<file path="config.mk">
export PLATFORM = asap7
export DESIGN_NAME = dual_pe_mem_ctrl
export DESIGN_NICKNAME = d
export VERILOG_FILES = /design/src/rtl/dual_pe_mem_pkg.sv /design/src/rtl/dual_pe_mem_ctrl_rsp_slot.sv /design/src/rtl/dual_pe_mem_ctrl.sv
export SDC_FILE = /design/constraint.sdc
export NUM_CORES = 1
export LEC_CHECK = 0
export ABC_CLOCK_PERIOD_IN_PS = 321
export BUFFER_PORTS_ARGS = -buffer_cell BUFx2_ASAP7_75t_R
export CORE_ASPECT_RATIO = 1.5
export CORE_UTILIZATION = 40
export CORNER = BC
export DETAILED_ROUTE_END_ITERATION = 16
export GPL_TIMING_DRIVEN = 0
export HOLD_SLACK_MARGIN = 3.0
export PLACE_DENSITY = 0.84
export SYNTH_ARGS = -nofsm -noshare
export SYNTH_HDL_FRONTEND = slang
export SYNTH_SLANG_ARGS = --single-unit
export TNS_END_PERCENT = 20
</file>
<file path="constraint.sdc">
# times in ps, capacitances in fF
create_clock -name clk -period 321 [get_ports clk]
set_input_delay 32.1 -clock clk [delete_from_list [all_inputs] [get_ports clk]]
set_output_delay 32.1 -clock clk [all_outputs]
set_load 2 [all_outputs]
</file>
<file path="src/rtl/dual_pe_mem_pkg.sv">
// Shared definitions for the dual-PE data memory request controller.
// Holds the memory geometry, the request bundle, the arbitration priority
// encoding and the address decode helpers used by the top level.
package dual_pe_mem_pkg;

  localparam int DATA_W = 32;
  localparam int DEPTH  = 1024;
  localparam int IDX_W  = $clog2(DEPTH);
  localparam int ADDR_W = 32;

  typedef struct packed {
    logic              we;
    logic [ADDR_W-1:0] addr;
    logic [DATA_W-1:0] wdata;
  } mem_req_t;

  // Names the PE that wins the next same-word conflict.
  typedef enum logic {
    PRIO_PE1 = 1'b0,
    PRIO_PE2 = 1'b1
  } prio_t;

  // Misaligned or beyond the last byte of the memory.
  function automatic logic addr_err(input logic [ADDR_W-1:0] addr);
    return (addr[1:0] != 2'b00) || (addr >= ADDR_W'(4 * DEPTH));
  endfunction

  function automatic logic [IDX_W-1:0] word_idx(input logic [ADDR_W-1:0] addr);
    return addr[IDX_W+1:2];
  endfunction

endpackage

</file>
<file path="src/rtl/dual_pe_mem_ctrl_rsp_slot.sv">
// One-entry registered response slot for a single PE.
// Ports:
//   clk, rst          clock, async active-low reset
//   load_i            request accepted this cycle; capture rdata_i/err_i
//   rdata_i, err_i    response payload to capture
//   rsp_ready_i       PE consumes the current response
//   slot_free_o       slot can take a new response at the next edge
//   rsp_valid_o, rsp_rdata_o, rsp_err_o   registered response to the PE
module pe_rsp_slot
  import dual_pe_mem_pkg::*;
(
  input  logic              clk,
  input  logic              rst,
  input  logic              load_i,
  input  logic [DATA_W-1:0] rdata_i,
  input  logic              err_i,
  input  logic              rsp_ready_i,
  output logic              slot_free_o,
  output logic              rsp_valid_o,
  output logic [DATA_W-1:0] rsp_rdata_o,
  output logic              rsp_err_o
);

  logic              valid_q, valid_d;
  logic [DATA_W-1:0] rdata_q, rdata_d;
  logic              err_q, err_d;

  // A response being consumed this cycle frees the slot for a same-cycle reload.
  assign slot_free_o = !valid_q || rsp_ready_i;

  always_comb begin
    valid_d = valid_q;
    rdata_d = rdata_q;
    err_d   = err_q;
    if (load_i) begin
      valid_d = 1'b1;
      rdata_d = rdata_i;
      err_d   = err_i;
    end else if (rsp_ready_i) begin
      valid_d = 1'b0;
    end
  end

  always_ff @(posedge clk or negedge rst) begin
    if (!rst) begin
      valid_q <= 1'b0;
      rdata_q <= '0;
      err_q   <= 1'b0;
    end else begin
      valid_q <= valid_d;
      rdata_q <= rdata_d;
      err_q   <= err_d;
    end
  end

  assign rsp_valid_o = valid_q;
  assign rsp_rdata_o = rdata_q;
  assign rsp_err_o   = err_q;

endmodule

</file>
<file path="src/rtl/dual_pe_mem_ctrl.sv">
// Request-side controller for the dual-ported 1024 x 32 data memory shared
// by PE1 and PE2. Checks alignment/range, drives both memory ports, and
// serializes same-word accesses involving a store with round-robin priority.
// Data width and depth come from dual_pe_mem_pkg.
// Ports:
//   clk, rst                         clock, async active-low reset
//   peN_req_valid/ready/we/addr/wdata  request handshake per PE
//   peN_rsp_valid/ready/rdata/err      registered response per PE
//   mem_weN/mem_aN/mem_wdN/mem_rdN     memory port N (word address)
//   conflict_cnt                     saturating count of serialized conflicts
//
// prio_q | meaning
// -------+-----------------------------------------
// PE1    | PE1 wins the next same-word conflict
// PE2    | PE2 wins the next same-word conflict
module dual_pe_mem_ctrl
  import dual_pe_mem_pkg::*;
#(
  parameter int CNT_W = 16
) (
  input  logic              clk,
  input  logic              rst,
  input  logic              pe1_req_valid,
  output logic              pe1_req_ready,
  input  logic              pe1_req_we,
  input  logic [ADDR_W-1:0] pe1_req_addr,
  input  logic [DATA_W-1:0] pe1_req_wdata,
  output logic              pe1_rsp_valid,
  input  logic              pe1_rsp_ready,
  output logic [DATA_W-1:0] pe1_rsp_rdata,
  output logic              pe1_rsp_err,
  input  logic              pe2_req_valid,
  output logic              pe2_req_ready,
  input  logic              pe2_req_we,
  input  logic [ADDR_W-1:0] pe2_req_addr,
  input  logic [DATA_W-1:0] pe2_req_wdata,
  output logic              pe2_rsp_valid,
  input  logic              pe2_rsp_ready,
  output logic [DATA_W-1:0] pe2_rsp_rdata,
  output logic              pe2_rsp_err,
  output logic              mem_we1,
  output logic [ADDR_W-1:0] mem_a1,
  output logic [DATA_W-1:0] mem_wd1,
  input  logic [DATA_W-1:0] mem_rd1,
  output logic              mem_we2,
  output logic [ADDR_W-1:0] mem_a2,
  output logic [DATA_W-1:0] mem_wd2,
  input  logic [DATA_W-1:0] mem_rd2,
  output logic [CNT_W-1:0]  conflict_cnt
);

  mem_req_t         req1, req2;
  logic             err1, err2;
  logic [IDX_W-1:0] idx1, idx2;
  logic             free1, free2;
  logic             conflict;
  logic             acc1, acc2;
  logic [DATA_W-1:0] ld1, ld2;

  prio_t            prio_q, prio_d;
  logic [CNT_W-1:0] cnt_q, cnt_d;

  assign req1 = '{we: pe1_req_we, addr: pe1_req_addr, wdata: pe1_req_wdata};
  assign req2 = '{we: pe2_req_we, addr: pe2_req_addr, wdata: pe2_req_wdata};

  assign err1 = addr_err(req1.addr);
  assign err2 = addr_err(req2.addr);
  assign idx1 = word_idx(req1.addr);
  assign idx2 = word_idx(req2.addr);

  // Error requests never touch memory, so they cannot collide with anything.
  assign conflict = pe1_req_valid && pe2_req_valid && free1 && free2 &&
                    !err1 && !err2 && (idx1 == idx2) && (req1.we || req2.we);

  assign pe1_req_ready = rst && free1 && !(conflict && prio_q == PRIO_PE2);
  assign pe2_req_ready = rst && free2 && !(conflict && prio_q == PRIO_PE1);

  assign acc1 = pe1_req_valid && pe1_req_ready;
  assign acc2 = pe2_req_valid && pe2_req_ready;

  assign mem_we1 = acc1 && req1.we && !err1;
  assign mem_we2 = acc2 && req2.we && !err2;
  assign mem_a1  = pe1_req_valid ? {{(ADDR_W-IDX_W){1'b0}}, idx1} : '0;
  assign mem_a2  = pe2_req_valid ? {{(ADDR_W-IDX_W){1'b0}}, idx2} : '0;
  assign mem_wd1 = req1.wdata;
  assign mem_wd2 = req2.wdata;

  assign ld1 = (!req1.we && !err1) ? mem_rd1 : '0;
  assign ld2 = (!req2.we && !err2) ? mem_rd2 : '0;

  always_comb begin
    prio_d = prio_q;
    cnt_d  = cnt_q;
    if (conflict) begin
      // Hand the next conflict to the PE that just lost.
      prio_d = (prio_q == PRIO_PE1) ? PRIO_PE2 : PRIO_PE1;
      if (cnt_q != '1) cnt_d = cnt_q + CNT_W'(1);
    end
  end

  always_ff @(posedge clk or negedge rst) begin
    if (!rst) begin
      prio_q <= PRIO_PE1;
      cnt_q  <= '0;
    end else begin
      prio_q <= prio_d;
      cnt_q  <= cnt_d;
    end
  end

  assign conflict_cnt = cnt_q;

  pe_rsp_slot u_slot1 (
    .clk         (clk),
    .rst         (rst),
    .load_i      (acc1),
    .rdata_i     (ld1),
    .err_i       (err1),
    .rsp_ready_i (pe1_rsp_ready),
    .slot_free_o (free1),
    .rsp_valid_o (pe1_rsp_valid),
    .rsp_rdata_o (pe1_rsp_rdata),
    .rsp_err_o   (pe1_rsp_err)
  );

  pe_rsp_slot u_slot2 (
    .clk         (clk),
    .rst         (rst),
    .load_i      (acc2),
    .rdata_i     (ld2),
    .err_i       (err2),
    .rsp_ready_i (pe2_rsp_ready),
    .slot_free_o (free2),
    .rsp_valid_o (pe2_rsp_valid),
    .rsp_rdata_o (pe2_rsp_rdata),
    .rsp_err_o   (pe2_rsp_err)
  );

endmodule

</file>
* Word-level counts from Yosys, hierarchy flattened
Cells that the tools add are included.
** Operators by class
- Add/subtract/negate cells :: 1
- Reduce and logical (&&, ||, !) cells :: 39
- Multiplexer cells :: 9
- Bitwise gates (word level) :: 1
- $lt $le $gt $ge :: 2
- Equality and inequality tests :: 2
** Operators by type and width (number)
- $ge 32x13->1 const B :: 2
- $mux 32 :: 2
- $logic_and 1x1->1 :: 21
- $mux 10 :: 2
- $add 16x1->16 const B :: 1
- $ne 16x16->1 const B :: 1
- $eq 10x10->1 :: 1
- $logic_not 1->1 :: 8
- $reduce_bool 2->1 :: 4
- $logic_or 1x1->1 :: 5
- $mux 1 :: 5
- $reduce_and 2->1 :: 1
- $not 1->1 :: 1
** Word-level totals
- Flip-flop bits (word level) :: 85
- Output and inout port bits :: 216

* Longest topological paths before layout
Gate-level depths: netlist (run 1).
- Depth after elaboration :: 14
- Depth in mapped cells :: 7
- Depth with buffers taken out :: 6

* Hierarchy
A second synthesis (run 1) with hierarchy kept.
** Unflattened totals
- Cell total of the unflattened synthesis :: 626
- Area, all modules :: 77.974 um^2
** Modules (own cells, without submodules)
- pe_rsp_slot :: times used 2, cells each 144, area an instance 21.578 um^2
- dual_pe_mem_ctrl :: times used 1, cells each 338, area an instance 34.817 um^2

* Least setup slack after synthesis (run 1)
OpenSTA, ideal clock, no wires.
- Path type :: register -> register
- Start :: reg cnt_q[1] (netlist: conflict_cnt[1])
- End :: reg cnt_q[1] (netlist: conflict_cnt[1])
- Cell stages (with the launch flop) :: 8
- Period minus slack after synthesis :: 234.1 ps
- Path buffers :: 1
- Arrival time :: 219.4 ps
- Library setup time :: 14.7 ps
- Path slack :: 86.9 ps
- Cells stage by stage :: DFFASRHQNx1 OR4x1 OR3x1 OR5x1 AND5x2 BUFx6f AND2x2 XNOR2x2
** On the way
- Word-level cells in the longest chain between the ends :: 2
** Ends and longest elaborated chain
- start: declaration :: RTL line dual_pe_mem_ctrl.sv:61 : logic [CNT_W-1:0] cnt_q, cnt_d;
- start signal: assignment :: RTL line dual_pe_mem_ctrl.sv:107 : cnt_q <= cnt_d;
- parallel branches: the longest is 2 deep, another holds $add 16x1->16
Parallel ways; which one is timed is not known.
A chain may end at the register's enable or synchronous reset.

* Worst setup path after layout (run 1)
- Start :: reg u_slot2.valid_q (netlist: u_slot2.rsp_valid_o)
- End :: out mem_we2
** On the way
- Word-level cells in the longest chain between the ends :: 13
** Ends and longest elaborated chain
- start: declaration :: RTL line dual_pe_mem_ctrl_rsp_slot.sv:24 : logic valid_q, valid_d;
- start signal: assignment :: RTL line dual_pe_mem_ctrl_rsp_slot.sv:50 : valid_q <= valid_d;
- $logic_not 1->1 (*) :: RTL line dual_pe_mem_ctrl_rsp_slot.sv:29 : assign slot_free_o = !valid_q || rsp_ready_i;
- $logic_or 1x1->1 (*) :: RTL line dual_pe_mem_ctrl_rsp_slot.sv:29
- $logic_and 1x1->1 (2 in series) :: RTL line dual_pe_mem_ctrl.sv:72 : assign conflict = pe1_req_valid && pe2_req_valid && free1 && free2 &&
- $logic_and 1x1->1 (3 in series) :: RTL line dual_pe_mem_ctrl.sv:73 : !err1 && !err2 && (idx1 == idx2) && (req1.we || req2.we);
- $logic_and 1x1->1 :: RTL line dual_pe_mem_ctrl.sv:76 : assign pe2_req_ready = rst && free2 && !(conflict && prio_q == PRIO_PE1);
- $logic_not 1->1 :: RTL line dual_pe_mem_ctrl.sv:76
- $logic_and 1x1->1 (*) :: RTL line dual_pe_mem_ctrl.sv:76
- $logic_and 1x1->1 (*) :: RTL line dual_pe_mem_ctrl.sv:79 : assign acc2 = pe2_req_valid && pe2_req_ready;
- $logic_and 1x1->1 (*) (2 in series) :: RTL line dual_pe_mem_ctrl.sv:82 : assign mem_we2 = acc2 && req2.we && !err2;
- end: declaration :: RTL line dual_pe_mem_ctrl.sv:45 : output logic mem_we2,
Every way passes the cells marked *; elsewhere a longest branch is shown, timed or not.

==> key figures, run 1 <==
Status
  – Status: completed

Synth
  – Synth Instances: ~620
  – Post-synth cell types: 27
  – Yosys reg bits: 85
  – Syn_area_per_cell: around 0.12 um2
  – Yosys Warn Count: 1
  – Mapped Area: 77.0 um2
  – Sequential element share of the synthesized area: 41.9%

Clock network
  – Clock Sinks: 85
  – Reg clk slew, reported paths: 20 ps
  – CTS tree: done
  – # Post-CTS Setup Buffers: 0
  – Clock Latency Late Sink: approximately 49 ps
  – CTS Root Cell: BUFx4
  – Htree depth: 3
  – TritonCTS buffer count: 9
  – CTS max path bufs: 2

Worst setup path
  – Setup Crit Path Kind: reg -> out
  – Crit end category: output port
  – Critical R2R Launch: conflict_cnt[1]$_DFFE_PN0P_
  – CP Buf/Inv Count: 1
  – Worst reg2reg setup slack: slightly below 70 ps
  – Slowest-stage cell, CP: DFFASRHQNx1
  – CP Launch Point: u_slot2.rsp_valid_o$_DFFE_PN0P_
  – Crit Path Max Fanout: 8
  – CP required: approximately 290 ps
  – Top delay family on crit path: simple AND/OR/NAND/NOR gates
  – Setup crit start kind: register
  – CP Cell Sequence: OA22x2 > AND4x1 > AND2x2 > AND5x2 > NOR2x2 > AND3x1 > BUFx2
  – Max incr delay on CP: 48 ps
  – Arrival time worst endpoint: 262 ps

Layout
  – Most frequent cells in the layout: BUFx2, INVx1, DFFASRHQNx1, TIEHIx1, OR4x1
  – Most common cell after layout, fill and taps aside: BUFx2
  – Final core utilization: between 60% and 70%
  – Ant. Diodes: 0
  – Final net count: 1330
  – Share of cells above drive strength 1: 51.2%
  – Fill cells: 940
  – Area Overhead vs Synth: 49.5%

STA
  – Worst-margin pin slew: 125 ps
  – Min Clock Period, post-route: between 200 and 300 ps
  – Worst relative slew slack: 61.0%
  – Fmax: 3400 MHz
  – Fin. max-slew vios: 0
  – Post-route clock period utilization: 91.6%
  – Unrepaired setup endpoints after global routing: false
  – Final Hold Vio Count: 0
  – Setup violations, final: 0
  – Clock skew: 3.55 ps

GRT
  – First-pass GRT wire length: 3410 um
  – Pin count of the biggest net entering global routing: 90
  – Total GRT Usage: 10.4%
  – Vias in the first global route: 7178
  – Overflow left after global routing: 0

Floorplan
  – Die extent in y: 19.0 um
  – Die area: 253 um2
  – Core area: 189 um2
  – Die X: 13.3 um
  – Starting Density: roughly two fifths
  – Num rows: 62
  – Io pins: 416

Route
  – Vias per cell: 5.63
  – DR vias: just over 7000
  – Routed length per instance: roughly 1.8 um
  – Residual DRC: 0
  – DR pass1 iterations: 4
  – Final WL: 2210 um
  – Initial DRC count: 160
  – ANT nets after route: 0

Run
  – MaxCap Viol Count: 0

Placement
  – Port buffer count: 307
  – GPL Wtd Cong: 0.559
  – Detail Placement HPWL: 1820 um

Power and ir drop
  – Leakage: approximately 60 nW
  – Maximum VDD drop: approximately 0.0033 V
  – Power Dens Cells: a little under 6000 nW/um2
  – Total Power: 0.000670 W

Worst hold path
  – Min-Delay Path Class: in -> async
[worst paths after layout]
path                                                            end  cells after the start
worst max-delay path                                        mem_we2                      7
worst min-delay path             u_slot2.rsp_rdata_o[3]$_DFFE_PN0P_                      2
worst max register to register         conflict_cnt[12]$_DFFE_PN0P_                      7
worst min register to register  u_slot1.rsp_rdata_o[13]$_DFFE_PN0P_                      1
max in group asynchronous              conflict_cnt[14]$_DFFE_PN0P_                      3
min in group clk                 u_slot2.rsp_rdata_o[1]$_DFFE_PN0P_                      4
[worst reg2reg max path: stages, from the launching register on]
cell         delay (ps)
DFFASRHQNx1          56
OR4x1                39
OR3x1                26
OR5x1                34
AND5x2               29
BUFx6f               21
AND3x1               17
XNOR2x2              20
[layer usage]
| layer | up-vias | wire length [um] | global-route usage (%) |
|---|---|---|---|
| M7 | - | 0 | 0 |
| M6 | 2 | 0 | 0 |
| M5 | 2 | 205 | 5.75 |
| M4 | 225 | 296 | 4.86 |
| M3 | 643 | 1050 | 20.9 |
| M2 | 3468 | 662 | 19.8 |
| M1 | 2747 | - | - |
[power by group]
group | switching (W) | internal, W | total [W]
Sequential | 0.000000876 | 0.000235 | 0.000236
Combinational | 0.0000986 | 0.000108 | 0.000207
Clock | 0.000143 | 0.0000847 | 0.000228
[state kept, by name, summed over array words and instances, names as in the netlist]
name / cells
u_slot2.rsp_rdata_o: 32
u_slot1.rsp_rdata_o: 32
prio_q: 1
u_slot2.rsp_valid_o: 1
u_slot1.rsp_valid_o: 1
u_slot2.rsp_err_o: 1
u_slot1.rsp_err_o: 1
conflict_cnt: 16
[timing repair]
item | 4_1_cts | 5_1_grt
endpoints found under the setup margin | 2 | 0
endpoints found under the hold margin | 64 | 16
hold buffers | 64 | 1
gates resized for setup | 1 | 0
[synth_stat cells]
cell | count | share of area [%]
OR2x2 | 4 | 0.45
INVx1 | 152 | 8.6
XNOR2x2 | 19 | 4.0
DFFASRHQNx1 | 85 | 42
XNOR2x1 | 3 | 0.68
NOR3x1 | 2 | 0.42
OA22x2 | 1 | 0.19
AND2x2 | 22 | 2.5
OAI21x1 | 66 | 10
NAND3x1 | 2 | 0.42
AND5x2 | 3 | 1.1
NAND2x1 | 1 | 0.11
NOR2x2 | 2 | 0.38
BUFx6f | 7 | 1.3
AND3x1 | 7 | 0.80
AOI21x1 | 3 | 0.45
TIEHIx1 | 1 | 0.057
NOR2x1 | 7 | 0.80
AO21x1 | 1 | 0.11
OR3x1 | 9 | 1.0
AND4x1 | 7 | 0.93
BUFx2 | 128 | 12
OA21x2 | 3 | 0.40
OA211x2 | 3 | 0.45
TIELOx1 | 1 | 0.057
OR5x1 | 5 | 0.76
OR4x1 | 75 | 9.9
[stage by stage]
step                worst slack, ps  instance area [um2]  hold WS, ps  instances  TNS, ps
CTS                            23.4                  115         3.32       1257        0
global placement              -12.3                  109         37.7       1177    -20.3
floorplan                      86.9                 82.5         15.2        746        0
finish                         27.0                  115         1.45       1259        0
global route                   13.4                  115         3.82       1259        0
detailed placement            -18.5                  109         38.0       1177     -164
[logic make-up after synthesis]
kind of cell | synth area share [%]
XOR/XNOR | 4.64
AND/OR/NAND/NOR | 19.7
flip-flops | 41.9
AO/OA/AOI/OAI | 11.6
buffers and inverters | 22.1
other | 0.114
[area by class of cell]
cell class	count	area [um2]	area share, %
inverter	152	6.65	5.78
clock inverter	5	0.423	0.367
buffer	135	10.4	9.00
multi-input combinational	245	27.6	24.0
sequential	85	32.2	28.0
tap	124	3.62	3.14
tie	129	5.64	4.90
clock buffer	11	1.06	0.925
timing repair buffer	373	27.5	23.9
Power figures use the tool's default switching activity.
==> inputs of run 2 (changes only) <==
SYNTH_HIERARCHICAL = 1   (was not set)
SYNTH_MINIMUM_KEEP_SIZE = 0   (was not set)
==> key figures, run 2 <==
Route
  – WL M2: 701 um (+5.9%)
  – Vias per cell: 5.47 (-2.9%)
  – Initial DRC count: 79 (-51%)
  – Routed wl M3: 983 um (-6.2%)
  – Routed length per instance: 1.82 um (+3.5%)
  – ANT nets after route: 0 (unchanged)
  – M4 wire len: 278 um (-6.1%)
  – Final WL: 2190 um (-0.90%)
  – DR vias: 6593 (-7.0%)
  – DR pass1 iterations: 3 (-1)
  – Residual DRC: 0 (unchanged)

Floorplan
  – Die X: 13.4 um (+0.56%)
  – Num rows: 63 (+1.6%)
  – Io pins: 416 (unchanged)
  – Starting Density: 40.4% (-0.31 points)
  – Die extent in y: 19.1 um (+0.60%)
  – Core area: 193 um2 (+2.1%)
  – Die area: 256 um2 (+1.2%)

STA
  – Unrepaired setup endpoints after global routing: false
  – Min Clock Period, post-route: 289 ps (-4.79 ps)
  – Final setup margin: 31.8 ps (+4.79 ps)
  – Worst relative slew slack: 80.0% (+19 points)
  – Setup violations, final: 0 (unchanged)
  – Worst-margin pin slew: 64.2 ps (-60.7 ps)
  – Final Hold Vio Count: 0 (unchanged)
  – Fin. max-slew vios: 0 (unchanged)
  – Post-route clock period utilization: 90.1% (-1.5 points)
  – Fmax: 3460 MHz (+1.7%)
  – Clock skew: 3.62 ps (+0.0675 ps)

Run
  – MaxCap Viol Count: 0 (unchanged)

GRT
  – Total GRT Usage: 10.2% (-0.19 points)
  – First-pass GRT wire length: 3290 um (-3.5%)
  – Overflow left after global routing: 0 (unchanged)
  – Pin count of the biggest net entering global routing: 91 (+1.1%)
  – Vias in the first global route: 6637 (-7.5%)

Worst setup path
  – CP required: 289 ps (about the same)
  – Worst reg2reg setup slack: 32 ps (-37 ps)
  – Crit Path Max Fanout: 6 (-2)
  – Max incr delay on CP: 44 ps (-4 ps)
  – Crit end category: output port
  – Slowest-stage cell, CP: DFFASRHQNx1
  – Arrival time worst endpoint: 257 ps (-5 ps)
  – Setup crit start kind: register
  – CP Cell Sequence: OR2x2 > OA211x2 > AND4x1 > AND5x1 > NAND3x1 > OA211x2 > BUFx2 > BUFx2
  – Setup Crit Path Kind: reg -> out

Synth
  – Top cells by count, synth: AND2x2, BUFx2, INVx1
  – Leading area contributor after synthesis: DFFASRHQNx1
  – Sequential element share of the synthesized area: 41.3% (-0.55 points)
  – Yosys Warn Count: 34 (+33)
  – Fraction of registers with async set/reset: 100% (unchanged)
  – Area contributors post-synth: DFFASRHQNx1, AND2x2, BUFx2
  – Syn_area_per_cell: 0.125 um2 (+0.19%)
  – Top_reg_cell synth: DFFASRHQNx1
  – Yosys reg bits: 85 (unchanged)
  – Synth Instances: 626 (+1.1%)
  – Top cell type's share of synthesized area: 41.3% (-0.55 points)
  – Top-count cell post-synth: AND2x2
  – Post-synth cell types: 31 (+15%)
  – Mapped Area: 78.0 um2 (+1.3%)

Layout
  – Share of cells above drive strength 1: 65.0% (+14 points)
  – Area Overhead vs Synth: 43.8%
  – Sequential Area: 32.2 um2 (unchanged)
  – Most common cell after layout, fill and taps aside: BUFx2
  – Final core utilization: 58.1% (-2.8 points)
  – Most frequent cells in the layout: BUFx2, AND2x2, INVx1
  – Final net count: 1276 (-4.1%)
  – Fill cells: 1067 (+14%)
  – Ant. Diodes: 0 (unchanged)
  – Area of the multi-input gates: 31.4 um2 (+14%)

Placement
  – Pre-CTS WS: -21.5 ps (-3.00 ps)
  – Port buffer count: 307 (unchanged)
  – GPL Wtd Cong: 0.580 (+3.8%)
  – Detail Placement HPWL: 1850 um (+1.9%)

Clock network
  – CTS max path bufs: 2 (unchanged)
  – Cts hold-fix bufs: 1 (-98%)
  – CTS tree: done
  – Htree depth: 3 (unchanged)
  – Clock Sinks: 85 (unchanged)
  – Post_cts resized: 0 (-1)
  – Reg clk slew, reported paths: 19 ps (about the same)
  – Clock Latency Late Sink: 48 ps (about the same)
  – TritonCTS buffer count: 9 (unchanged)
  – CTS Root Cell: BUFx4
  – # Post-CTS Setup Buffers: 0 (unchanged)

Status
  – Status: completed

Power and ir drop
  – Maximum VDD drop: 0.00234 V (-30%)
  – Leakage: 66.3 nW (+11%)
  – Power Dens Cells: 6080 nW/um2 (+4.5%)

Worst hold path
  – Min-Delay Path Class: in -> async
-- run 2: through the flow --
| stage | setup TNS [ps] | area (um2) | hold WS, ps | power, W | std cells |
|---|---|---|---|---|---|
| finish | 0 | 112 | 13.2 | 0.000682 | 1206 |
| global route | 0 | 112 | 11.5 | 0.000706 | 1206 |
| CTS | 0 | 111 | 3.16 | 0.000683 | 1200 |
| detailed placement | -601 | 109 | 41.4 | 0.000436 | 1184 |
| global placement | -508 | 109 | 41.2 | 0.000435 | 1184 |
| floorplan | 0 | 83.4 | 15.2 | 0.000352 | 751 |
-- run 2: path summary, 6_finish.rpt --
check | cells past startpoint | to | start
setup / recovery | 8 | pe2_req_ready | u_slot1/rsp_valid_o$_DFFE_PN0P_
hold / removal | 3 | u_slot1/rsp_rdata_o[4]$_DFFE_PN0P_ | rst
setup reg to reg | 11 | u_slot2/rsp_rdata_o[24]$_DFFE_PN0P_ | u_slot1/rsp_valid_o$_DFFE_PN0P_
hold reg to reg | 1 | conflict_cnt[15]$_DFFE_PN0P_ | conflict_cnt[14]$_DFFE_PN0P_
max in group asynchronous | 5 | u_slot2/rsp_valid_o$_DFFE_PN0P_ | rst
min in group clk | 4 | u_slot2/rsp_valid_o$_DFFE_PN0P_ | pe2_rsp_ready
-- run 2: worst max-delay path, delay by kind of cell, from the launching register on --
kind	cells	cell delay (ps)
buffers and inverters	2	31
AOI/OAI and AO/OA	2	48
and+or+nand+nor	4	86
DFF	1	44
-- run 2: cell type report --
| class | instances | share of cell area, % |
|---|---|---|
| flip-flops and latches | 85 | 28.7 |
| multi-input cells | 315 | 28.0 |
| repair buffers | 314 | 20.9 |
| plain buffers | 130 | 8.98 |
| tie cells | 129 | 5.03 |
| inverters | 92 | 3.64 |
| well taps | 126 | 3.28 |
| clock buffers | 12 | 1.25 |
| clock inverters | 3 | 0.208 |
-- run 2: metal layers --
layer	global-route usage [%]	up-vias	part of all wire [%]
M1	-	2582	-
M2	19.3	3195	32
M3	19.9	595	45
M4	4.99	221	13
M5	6.36	0	10
M6	0	0	0
M7	0	-	0
-- run 2: logic make-up after synthesis --
kind of cell / synth area share, %
XOR/XNOR: 4.64
AO/OA/AOI/OAI: 10.1
buffers and inverters: 18.2
other: 0.224
AND/OR/NAND/NOR: 25.5
flip-flops: 41.3
-- run 2: power breakdown --
part / internal, W / switching [W] / total, W
combinational: 0.0000998 / 0.0000919 / 0.000192
clock: 0.000111 / 0.000138 / 0.000249
sequential: 0.000240 / 0.000000996 / 0.000241
total: 0.000451 / 0.000231 / 0.000682
==> inputs of run 3 (changes only) <==
MAX_ROUTING_LAYER = M5   (was not set)
==> key figures, run 3 (synthesis results as in run 2) <==
STA
  – Setup violations, final: 0 (unchanged)
  – Min Clock Period, post-route: 289 ps (-0.144 ps)
  – Hold_ws: 11.1 ps (-2.12 ps)
  – Final Hold Vio Count: 0 (unchanged)
  – Clock skew: 4.10 ps (+0.482 ps)
  – Post-route clock period utilization: 90.0% (about the same)
  – Worst relative slew slack: 79.5% (-0.48 points)
  – Unrepaired setup endpoints after global routing: false
  – Fin. max-slew vios: 0 (unchanged)
  – Worst-margin pin slew: 65.7 ps (+1.54 ps)
  – Final setup margin: 32.0 ps (+0.144 ps)
  – Fmax: 3460 MHz (about the same)

Clock network
  – Reg clk slew, reported paths: 21 ps (+2 ps)
  – Htree depth: 3 (unchanged)
  – CTS Root Cell: BUFx4
  – Clock Latency Late Sink: 49 ps (about the same)
  – CTS max path bufs: 2 (unchanged)
  – Post_cts resized: 0 (unchanged)
  – TritonCTS buffer count: 9 (unchanged)
  – Clock Sinks: 85 (unchanged)
  – CTS tree: done

Route
  – Initial DRC count: 111 (+41%)
  – Top Metal Used: M5
  – DR vias: 6582 (-0.17%)
  – Residual DRC: 0 (unchanged)
  – WL M2: 732 um (+4.4%)
  – Vias per cell: 5.46 (-0.17%)
  – Routed length per instance: 1.82 um (+0.32%)
  – Routed wl M3: 985 um (+0.20%)
  – M4 wire len: 246 um (-12%)
  – ANT nets after route: 0 (unchanged)
  – Final WL: 2200 um (+0.32%)
  – DR pass1 iterations: 4 (+1)

Worst setup path
  – Setup Crit Path Kind: reg -> out
  – CP required: 289 ps (about the same)
  – Crit Path Max Fanout: 6 (unchanged)
  – Setup crit start kind: register
  – Crit end category: output port
  – Arrival time worst endpoint: 257 ps (about the same)
  – Worst reg2reg setup slack: 33 ps (about the same)

Layout
  – Final instance area: 112 um2 (unchanged)
  – Most common cell after layout, fill and taps aside: BUFx2
  – Most frequent cells in the layout: BUFx2, AND2x2, INVx1
  – Final core utilization: 58.1% (unchanged)
  – Area Overhead vs Synth: 43.8% (unchanged)
  – Share of cells above drive strength 1: 65.0% (unchanged)
  – Ant. Diodes: 0 (unchanged)
  – Final net count: 1276 (unchanged)

Placement
  – Dpl cell area: 109 um2 (unchanged)
  – Pre-CTS WS: -21.6 ps (-0.129 ps)
  – Port buffer count: 307 (unchanged)
  – Detail Placement HPWL: 1850 um (unchanged)
  – GPL Wtd Cong: 0.628 (+8.4%)

GRT
  – Overflow left after global routing: 0 (unchanged)
  – Total GRT Usage: 13.3% (+3.1 points)
  – First-pass GRT wire length: 3290 um (-0.24%)
  – Vias in the first global route: 6613 (-0.36%)
  – Pin count of the biggest net entering global routing: 91 (unchanged)

Floorplan
  – Die X: 13.4 um (unchanged)
  – Core area: 193 um2 (unchanged)
  – Die area: 256 um2 (unchanged)
  – Die extent in y: 19.1 um (unchanged)
  – Starting Density: 40.4% (unchanged)
  – Io pins: 416 (unchanged)
  – Num rows: 63 (unchanged)

Power and ir drop
  – Leakage: 66.3 nW (unchanged)
  – Power Dens Cells: 6090 nW/um2 (about the same)
  – Maximum VDD drop: 0.00233 V (-0.19%)
  – Total Power: 0.000682 W (about the same)

Worst hold path
  – Min-Delay Path Class: in -> async

Status
  – Status: completed

Run
  – MaxCap Viol Count: 0 (unchanged)
## run 3: per-layer routing
| metal | vias to the layer above | GRT usage (%) |
|---|---|---|
| M1 | 2581 | - |
| M2 | 3203 | 19.7 |
| M3 | 575 | 19.9 |
| M4 | 223 | 4.36 |
| M5 | 0 | 6.36 |
| M6 | 0 | - |
| M7 | - | - |
## run 3: worst paths after layout
check,end,cells past startpoint,start
setup reg to reg,u_slot2/rsp_rdata_o[1]$_DFFE_PN0P_,11,u_slot1/rsp_valid_o$_DFFE_PN0P_
hold reg to reg,conflict_cnt[15]$_DFFE_PN0P_,1,conflict_cnt[14]$_DFFE_PN0P_
min in group clk,u_slot2/rsp_valid_o$_DFFE_PN0P_,4,pe2_rsp_ready
setup / recovery,pe2_req_ready,8,u_slot1/rsp_valid_o$_DFFE_PN0P_
hold / removal,u_slot1/rsp_rdata_o[15]$_DFFE_PN0P_,3,rst
max in group asynchronous,conflict_cnt[14]$_DFFE_PN0P_,5,rst
## run 3: area by class of cell
type / count / area, um2
inverter: 92 / 4.08
tie: 129 / 5.64
timing repair buffer: 314 / 23.4
clock buffer: 12 / 1.40
multi-input combinational: 315 / 31.4
clock inverter: 3 / 0.233
buffer: 130 / 10.1
sequential: 85 / 32.2
fill: 1059 / 80.8
tap: 126 / 3.67
## run 3: worst max-delay path, stage by stage, from the launching register on
cell and delay, ps:
DFFASRHQNx1 44, OR2x2 23, OA211x2 21, AND4x1 21, AND5x1 30, NAND3x1 12, OA211x2 26, BUFx2 15
BUFx2 16
## run 3: power by group
part / leakage [nW] / internal, W / switching (W)
registers: 8.91 / 0.000240 / 0.000000977
clock network: 1.27 / 0.000111 / 0.000138
logic: 56.2 / 0.0000998 / 0.0000921
## run 3: timing repair
action,CTS,global route
setup buffers,0,0
hold buffers,1,4
hold endpoints to repair,1,20
## run 3: metrics by stage
step	std cells	TNS (ps)
2_1_floorplan	751	0
3_3_place_gp	1184	-512
3_5_place_dp	1184	-605
4_1_cts	1200	0
5_1_grt	1206	0
6_report	1206	0
